File: src/rtl/axi_pattern_test_master_if.sv
// AXI write/read channel bundle used by the pattern test master.
// The master modport drives addresses, write data and response/read readies.
// The slave modport is the mirror image, for memory models or bridges.
interface axi_pattern_test_master_if #(
  parameter int A_WIDTH = 26,
  parameter int D_WIDTH = 16
);
  logic               awvalid;
  logic               awready;
  logic [A_WIDTH-1:0] awaddr;
  logic [7:0]         awlen;
  logic               wvalid;
  logic               wready;
  logic               wlast;
  logic [D_WIDTH-1:0] wdata;
  logic               bvalid;
  logic               bready;
  logic               arvalid;
  logic               arready;
  logic [A_WIDTH-1:0] araddr;
  logic [7:0]         arlen;
  logic               rvalid;
  logic               rready;
  logic               rlast;
  logic [D_WIDTH-1:0] rdata;

  modport master (
    output awvalid, awaddr, awlen, wvalid, wlast, wdata, bready,
           arvalid, araddr, arlen, rready,
    input  awready, wready, bvalid, arready, rvalid, rlast, rdata
  );

  modport slave (
    input  awvalid, awaddr, awlen, wvalid, wlast, wdata, bready,
           arvalid, araddr, arlen, rready,
    output awready, wready, bvalid, arready, rvalid, rlast, rdata
  );
endinterface

File: src/rtl/axi_pattern_test_master.sv
// AXI pattern test master: writes an address-derived pattern over the test
// region in bursts, reads it back and counts mismatches, for PASSES passes.
// Optional build macro AXI_PATTERN_ERR_CAPTURE_EN adds err_addr/err_exp/err_got,
// which hold the address, expected and received word of the first mismatch.
module axi_pattern_test_master #(
  parameter int         A_WIDTH      = 26,
  parameter int         D_WIDTH      = 16,
  parameter int         A_WIDTH_TEST = 12,
  parameter logic [7:0] WBURST_LEN   = 8'd7,
  parameter logic [7:0] RBURST_LEN   = 8'd7,
  parameter int         PASSES       = 2
) (
  input  logic        aclk,
  input  logic        areset,
  input  logic        start,
  input  logic        mode,
  axi_pattern_test_master_if.master axi,
  output logic        busy,
  output logic        done,
  output logic        error,
  output logic [15:0] error_cnt
`ifdef AXI_PATTERN_ERR_CAPTURE_EN
  ,
  output logic [A_WIDTH-1:0] err_addr,
  output logic [D_WIDTH-1:0] err_exp,
  output logic [D_WIDTH-1:0] err_got
`endif
);

  localparam int                      BYTES     = D_WIDTH / 8;
  localparam logic [A_WIDTH_TEST-1:0] ADDR_STEP = A_WIDTH_TEST'(BYTES);
  localparam logic [7:0]              LAST_PASS = 8'(PASSES - 1);

  typedef enum logic [2:0] {S_IDLE, S_AW, S_W, S_B, S_AR, S_R, S_DONE} state_t;

  state_t                  state_q, state_d;
  logic [A_WIDTH_TEST-1:0] addr_q;     // byte address of the current beat
  logic [A_WIDTH_TEST-1:0] addr_inc;
  logic [7:0]              beat_q;
  logic [7:0]              pass_q;
  logic                    mode_q;
  logic                    error_q;
  logic [15:0]             err_cnt_q;
  logic [D_WIDTH-1:0]      addr_ext;
  logic [A_WIDTH-1:0]      addr_full;
  logic [D_WIDTH-1:0]      pattern;
  logic                    start_ok;
  logic                    w_fire;
  logic                    r_fire;
  logic                    mismatch;
  logic                    unused_rlast;

  // Read bursts end on our own beat count; the slave's rlast is not trusted.
  assign unused_rlast = axi.rlast;

  // Beat address widened/narrowed to data width and to bus address width.
  if (A_WIDTH_TEST >= D_WIDTH) begin : g_ext_trunc
    assign addr_ext = addr_q[D_WIDTH-1:0];
  end else begin : g_ext_zero
    assign addr_ext = {{(D_WIDTH - A_WIDTH_TEST){1'b0}}, addr_q};
  end
  if (A_WIDTH > A_WIDTH_TEST) begin : g_addr_zero
    assign addr_full = {{(A_WIDTH - A_WIDTH_TEST){1'b0}}, addr_q};
  end else begin : g_addr_trunc
    assign addr_full = addr_q[A_WIDTH-1:0];
  end

  assign addr_inc = addr_q + ADDR_STEP;
  assign pattern  = (addr_ext ^ {BYTES{pass_q}}) ^ {D_WIDTH{mode_q}};
  assign start_ok = start && (state_q == S_IDLE || state_q == S_DONE);
  assign w_fire   = (state_q == S_W) && axi.wready;
  assign r_fire   = (state_q == S_R) && axi.rvalid;
  assign mismatch = r_fire && (axi.rdata != pattern);

  // State register.
  always_ff @(posedge aclk or posedge areset) begin
    if (areset) state_q <= S_IDLE;
    else        state_q <= state_d;
  end

  // Next-state decode; addr_q has already advanced past the burst in B.
  always_comb begin
    state_d = state_q;
    case (state_q)
      S_IDLE, S_DONE: if (start) state_d = S_AW;
      S_AW:           if (axi.awready) state_d = S_W;
      S_W:            if (axi.wready && beat_q == WBURST_LEN) state_d = S_B;
      S_B:            if (axi.bvalid) state_d = (addr_q == '0) ? S_AR : S_AW;
      S_AR:           if (axi.arready) state_d = S_R;
      S_R: begin
        if (axi.rvalid && beat_q == RBURST_LEN) begin
          if (addr_inc != '0)            state_d = S_AR;
          else if (pass_q == LAST_PASS)  state_d = S_DONE;
          else                           state_d = S_AW;
        end
      end
      default:        state_d = S_IDLE;
    endcase
  end

  // Bus and status outputs decoded from the current state.
  always_comb begin
    axi.awvalid = (state_q == S_AW);
    axi.awaddr  = (state_q == S_AW) ? addr_full : '0;
    axi.awlen   = WBURST_LEN;
    axi.wvalid  = (state_q == S_W);
    axi.wlast   = (state_q == S_W) && (beat_q == WBURST_LEN);
    axi.wdata   = (state_q == S_W) ? pattern : '0;
    axi.bready  = (state_q == S_B);
    axi.arvalid = (state_q == S_AR);
    axi.araddr  = (state_q == S_AR) ? addr_full : '0;
    axi.arlen   = RBURST_LEN;
    axi.rready  = (state_q == S_R);
    busy        = (state_q != S_IDLE) && (state_q != S_DONE);
    done        = (state_q == S_DONE);
  end

  // Beat address, beat counter, pass counter and captured mode.
  always_ff @(posedge aclk or posedge areset) begin
    if (areset) begin
      addr_q <= '0;
      beat_q <= '0;
      pass_q <= '0;
      mode_q <= 1'b0;
    end else if (start_ok) begin
      addr_q <= '0;
      beat_q <= '0;
      pass_q <= '0;
      mode_q <= mode;
    end else if (w_fire) begin
      addr_q <= addr_inc;
      beat_q <= (beat_q == WBURST_LEN) ? 8'd0 : beat_q + 8'd1;
    end else if (r_fire) begin
      addr_q <= addr_inc;
      beat_q <= (beat_q == RBURST_LEN) ? 8'd0 : beat_q + 8'd1;
      if (beat_q == RBURST_LEN && addr_inc == '0) pass_q <= pass_q + 8'd1;
    end
  end

  // Sticky error flag and saturating mismatch counter, cleared by a new run.
  always_ff @(posedge aclk or posedge areset) begin
    if (areset) begin
      error_q   <= 1'b0;
      err_cnt_q <= '0;
    end else if (start_ok) begin
      error_q   <= 1'b0;
      err_cnt_q <= '0;
    end else if (mismatch) begin
      error_q <= 1'b1;
      if (err_cnt_q != 16'hFFFF) err_cnt_q <= err_cnt_q + 16'd1;
    end
  end

  assign error     = error_q;
  assign error_cnt = err_cnt_q;

`ifdef AXI_PATTERN_ERR_CAPTURE_EN
  logic [A_WIDTH-1:0] err_addr_q;
  logic [D_WIDTH-1:0] err_exp_q;
  logic [D_WIDTH-1:0] err_got_q;

  // First mismatch of a run: captured only while the error flag is still clear.
  always_ff @(posedge aclk or posedge areset) begin
    if (areset) begin
      err_addr_q <= '0;
      err_exp_q  <= '0;
      err_got_q  <= '0;
    end else if (start_ok) begin
      err_addr_q <= '0;
      err_exp_q  <= '0;
      err_got_q  <= '0;
    end else if (mismatch && !error_q) begin
      err_addr_q <= addr_full;
      err_exp_q  <= pattern;
      err_got_q  <= axi.rdata;
    end
  end

  assign err_addr = err_addr_q;
  assign err_exp  = err_exp_q;
  assign err_got  = err_got_q;
`endif

endmodule
File: src/flat_wrapper.sv
// flat-port wrapper written by rule: the top's interface ports become plain ports
module axi_pattern_test_master_flat 
#(
  parameter int         A_WIDTH      = 26,
  parameter int         D_WIDTH      = 16,
  parameter int         A_WIDTH_TEST = 12,
  parameter logic [7:0] WBURST_LEN   = 8'd7,
  parameter logic [7:0] RBURST_LEN   = 8'd7,
  parameter int         PASSES       = 2
)
  (aclk, areset, start, mode, busy, done, error, error_cnt, axi_awvalid, axi_awaddr, axi_awlen, axi_wvalid, axi_wlast, axi_wdata, axi_bready, axi_arvalid, axi_araddr, axi_arlen, axi_rready, axi_awready, axi_wready, axi_bvalid, axi_arready, axi_rvalid, axi_rlast, axi_rdata);
  axi_pattern_test_master_if #(.A_WIDTH(A_WIDTH), .D_WIDTH(D_WIDTH)) axi_i ();
  input  logic aclk;
  input  logic areset;
  input  logic start;
  input  logic mode;
  output logic busy;
  output logic done;
  output logic error;
  output logic [15:0] error_cnt;
  output wire logic [$bits(axi_i.awvalid)-1:0] axi_awvalid;
  output wire logic [$bits(axi_i.awaddr)-1:0] axi_awaddr;
  output wire logic [$bits(axi_i.awlen)-1:0] axi_awlen;
  output wire logic [$bits(axi_i.wvalid)-1:0] axi_wvalid;
  output wire logic [$bits(axi_i.wlast)-1:0] axi_wlast;
  output wire logic [$bits(axi_i.wdata)-1:0] axi_wdata;
  output wire logic [$bits(axi_i.bready)-1:0] axi_bready;
  output wire logic [$bits(axi_i.arvalid)-1:0] axi_arvalid;
  output wire logic [$bits(axi_i.araddr)-1:0] axi_araddr;
  output wire logic [$bits(axi_i.arlen)-1:0] axi_arlen;
  output wire logic [$bits(axi_i.rready)-1:0] axi_rready;
  input wire logic [$bits(axi_i.awready)-1:0] axi_awready;
  input wire logic [$bits(axi_i.wready)-1:0] axi_wready;
  input wire logic [$bits(axi_i.bvalid)-1:0] axi_bvalid;
  input wire logic [$bits(axi_i.arready)-1:0] axi_arready;
  input wire logic [$bits(axi_i.rvalid)-1:0] axi_rvalid;
  input wire logic [$bits(axi_i.rlast)-1:0] axi_rlast;
  input wire logic [$bits(axi_i.rdata)-1:0] axi_rdata;
  assign axi_awvalid = axi_i.awvalid;
  assign axi_awaddr = axi_i.awaddr;
  assign axi_awlen = axi_i.awlen;
  assign axi_wvalid = axi_i.wvalid;
  assign axi_wlast = axi_i.wlast;
  assign axi_wdata = axi_i.wdata;
  assign axi_bready = axi_i.bready;
  assign axi_arvalid = axi_i.arvalid;
  assign axi_araddr = axi_i.araddr;
  assign axi_arlen = axi_i.arlen;
  assign axi_rready = axi_i.rready;
  assign axi_i.awready = axi_awready;
  assign axi_i.wready = axi_wready;
  assign axi_i.bvalid = axi_bvalid;
  assign axi_i.arready = axi_arready;
  assign axi_i.rvalid = axi_rvalid;
  assign axi_i.rlast = axi_rlast;
  assign axi_i.rdata = axi_rdata;
  axi_pattern_test_master #(.A_WIDTH(A_WIDTH), .D_WIDTH(D_WIDTH), .A_WIDTH_TEST(A_WIDTH_TEST), .WBURST_LEN(WBURST_LEN), .RBURST_LEN(RBURST_LEN), .PASSES(PASSES)) u_core (.aclk(aclk), .areset(areset), .start(start), .mode(mode), .axi(axi_i), .busy(busy), .done(done), .error(error), .error_cnt(error_cnt));
endmodule
File: config.mk
export PLATFORM = ihp-sg13g2
export DESIGN_NAME = axi_pattern_test_master_flat
export DESIGN_NICKNAME = d
export VERILOG_FILES = /design/src/rtl/axi_pattern_test_master_if.sv /design/src/rtl/axi_pattern_test_master.sv /design/src/flat_wrapper.sv
export SDC_FILE = /design/constraint.sdc
export NUM_CORES = 1
export LEC_CHECK = 0
export BUFFER_PORTS_ARGS = -buffer_cell sg13g2_buf_2
export CORE_MARGIN = 25
export CORE_UTILIZATION = 54
export CTS_BUF_LIST = sg13g2_buf_4
export CTS_CLUSTER_SIZE = 8
export DETAILED_ROUTE_END_ITERATION = 12
export GPL_TIMING_DRIVEN = 0
export PLACE_DENSITY = 0.95
export SKIP_CTS_REPAIR_TIMING = 1
export SLEW_MARGIN = 30
export SYNTH_ARGS = -nofsm -noshare
export SYNTH_HDL_FRONTEND = slang
export SYNTH_SLANG_ARGS = --single-unit
File: constraint.sdc
create_clock -name aclk -period 1.9 [get_ports aclk]
set_clock_uncertainty 0.15 [all_clocks]
set_input_delay 0.38 -clock aclk [delete_from_list [all_inputs] [get_ports aclk]]
set_output_delay 0.38 -clock aclk [all_outputs]
set_load 0.03 [all_outputs]
==> impl_metrics.csv <==
group,metric,value,unit
worst_setup_path,critPathMaxStageDelay,0.24,ns
logic_synthesis,synth_cell_type_count,34,
floorplanning,die_h,161.6,um
detailed_routing,drc,0,
finish,syn2layout_area_growth,28.09,%
clock_tree,clock_latency,0.24,ns
detailed_routing,drt_pre_antenna_iters,5,
sta,worstMarginPinSlew,0.3170,ns
detailed_routing,wirelength,18460,um
logic_synthesis,synth_ff_type,"dfrbpq_1",
grt,grt_use_total,8.802,%
run_status,violations,"negative setup slack",
worst_setup_path,critical_path_class,"flip-flop to flip-flop",
sta,final_hold_viol_count,0,
clock_tree,cts_max_path_buffers,2,
logic_synthesis,synth-seq-cells,48,
worst_setup_path,cp_max_fo,8,
worst_setup_path,cp_slowest_cell,"and3_2",
logic_synthesis,synth_largest_area_cell,"dfrbpq_1",
clock_tree,clkSinkCount,48,
worst_setup_path,crit_chain,"buf_4 -> buf_8 -> xnor2_1 -> xor2_1 -> xnor2_1 -> nor4_2 -> and3_2 -> nand2b_1 -> buf_2 -> buf_8 -> o21ai_1",
sta,whs,0.1695,ns
detailed_routing,wire_per_inst,27.10,um
clock_tree,cts_inserted_buffers,9,
finish,fin_nets,709,
logic_synthesis,syn_area,6730,um2
floorplanning,die_w,161.6,um
clock_tree,cts_tree,"done",
worst_setup_path,critPathCaptureType,"flip-flop",
floorplanning,rows,29,
sta,post-route-period-util,100.2,%
sta,setup_viol,1,
logic_synthesis,syn_avg_cell_area,13.54,um2
logic_synthesis,ys_top_cells_by_count,"buf_1, o21ai_1, dfrbpq_1",
floorplanning,io_pins,135,
worst_setup_path,cp_data_required_time,1.86,ns
sta,drv_fanout,0,
floorplanning,start_util,55.37,%
floorplanning,taps,0,
grt,antenna_found_initial,0,
placed_design,dp_hpwl,14280,um
grt,grt_first_pass_wirelength,26020,um
grt,grt_pass1_vias,3717,
logic_synthesis,netlist.area_leader.share,34.94,%
logic_synthesis,yosysWarnings,1,
placed_design,pre_cts_ws,-0.3595,ns
sta,rsz0062_at_grt,"true",
placed_design,gp_congestion,0.5936,
placed_design,dpl_cell_area,8063,um2
detailed_routing,ant_nets,0,
sta,fmax,525.1,MHz
worst_setup_path,crit_path_start_kind,"flip-flop",
logic_synthesis,syn_inst,497,
clock_tree,cts.root.buffer_cell,"buf_4",
finish,diodes,0,
finish,drive_gt1_share,22.76,%
sta,slew_headroom,87.36,%
clock_tree,clk_pin_slew,0.04,ns
sta,setup_ws,-0.004390,ns
floorplanning,core,12150,um2
grt,grt_max_degree,9,
detailed_routing,drt_iter0_markers,371,
detailed_routing,drt-vias-per-instance,5.900,
clock_tree,htreeDepth,3,
finish,final_area,8620,um2
power_and_ir_drop,p_leak,284.5,nW
flow_run,cap_violations,0,
worst_setup_path,arrival,1.87,ns
detailed_routing,num_vias,4018,
hold_path,hold_path_class,"flip-flop to flip-flop",
sta,report.final.slew_viol_count,0,
grt,grt_overflow_total,0,
placed_design,numPortBuffers,87,
floorplanning,die_area,26130,um2
logic_synthesis,synth_seq_area_share,34.94,%
logic_synthesis,synth_area_leaders,"dfrbpq_1, buf_1, xnor2_1",
power_and_ir_drop,ir_drop,4.339,mV
run_status,status,"complete, but fails checks",
logic_synthesis,synth.most_common_cell,"buf_1",
sta,final.min_clock_period,1.904,ns
power_and_ir_drop,powerDensity,447.2,nW/um2
[metal layers]
metal   routed length, um  up-vias  track usage (%)
Metal5                  0        -                0
Metal4               1211        0           0.3644
Metal1                  -     1963                -
Metal2               9310     1851            22.56
Metal3               7935      204            13.38
[placed cells by master, fill, tap and decap left out, types with 6 or more instances in the layout]
cell type / instances
buf_2: 99
buf_1: 90
o21ai_1: 49
nor2_1: 45
dfrbpq_1: 44
tielo: 40
xnor2_1: 35
and2_1: 29
nand2_1: 25
buf_4: 24
xor2_1: 24
nand3_1: 23
inv_1: 17
buf_8: 15
nand2b_1: 14
a21oi_1: 12
nand4_1: 11
nor3_1: 9
nor2b_1: 8
and4_1: 6
tiehi: 6
[critical path: cells and delay by family, from the launching register on]
family / cells / cell delay [ns]
buffers and inverters: 4 / 0.38
xor gates and xnor gates: 3 / 0.46
and+or+nand+nor: 3 / 0.50
DFF: 1 / 0.20
AOI/OAI and AO/OA: 1 / 0.07
[cell type report]
class,instances,area [um2]
Fill cell,552,3534
Multi-Input combinational cell,341,3536
Buffer,82,780.2
Timing Repair Buffer,138,1388
Tie cell,46,333.8
Inverter,17,92.53
Clock buffer,9,130.6
Sequential cell,48,2359
[final timing paths]
kind,start,cells after the start,to,slack (ns)
hold reg to reg,u_core.error_cnt[14]$_DFFE_PP0P_,2,u_core.error_cnt[14]$_DFFE_PP0P_,0.17
max in group asynchronous,areset,5,u_core.beat_q[1]$_DFFE_PP0P_,0.69
min in group asynchronous,areset,3,u_core.state_q[2]$_DFFE_PP0P_,0.35
setup reg to reg,u_core.mode_q$_DFFE_PP0P_,11,u_core.error_cnt[11]$_DFFE_PP0P_,-0.004
setup / recovery,u_core.mode_q$_DFFE_PP0P_,11,u_core.error_cnt[11]$_DFFE_PP0P_,-0.004
hold / removal,u_core.error_cnt[14]$_DFFE_PP0P_,2,u_core.error_cnt[14]$_DFFE_PP0P_,0.17
[power by group]
group / switching [mW] / internal, mW / total, mW
clock network: 0.217 / 0.174 / 0.392
logic: 1.03 / 0.814 / 1.84
registers: 0.0724 / 1.55 / 1.62
[flip-flops by register name (all words and copies together) (netlist names)]
signal,count
u_core.error_cnt,16
u_core.state_q,3
u_core.pass_q,8
u_core.mode_q,1
u_core.beat_q,8
u_core.error,1
u_core.addr_q,11
[cell families after synthesis]
family                 synth area share [%]
AND/OR/NAND/NOR                       28.34
multiplexers                         0.8089
XOR/XNOR                              12.73
other                                0.2157
AO/OA/AOI/OAI                         10.11
buffers and inverters                 12.86
flip-flops                            34.94
[through the flow]
step	TNS [ns]	instances	power, mW	utilization (%)
2_1_floorplan	0	541	2.723	-
3_3_place_gp	-1.708	628	3.049	64.49
3_5_place_dp	-8.984	659	3.175	66.34
4_1_cts	-15.14	668	3.560	67.41
5_1_grt	-0.5078	681	4.034	70.92
6_report	-0.004390	681	3.855	70.92
Note: power is estimated with default switching activity, not from simulation.
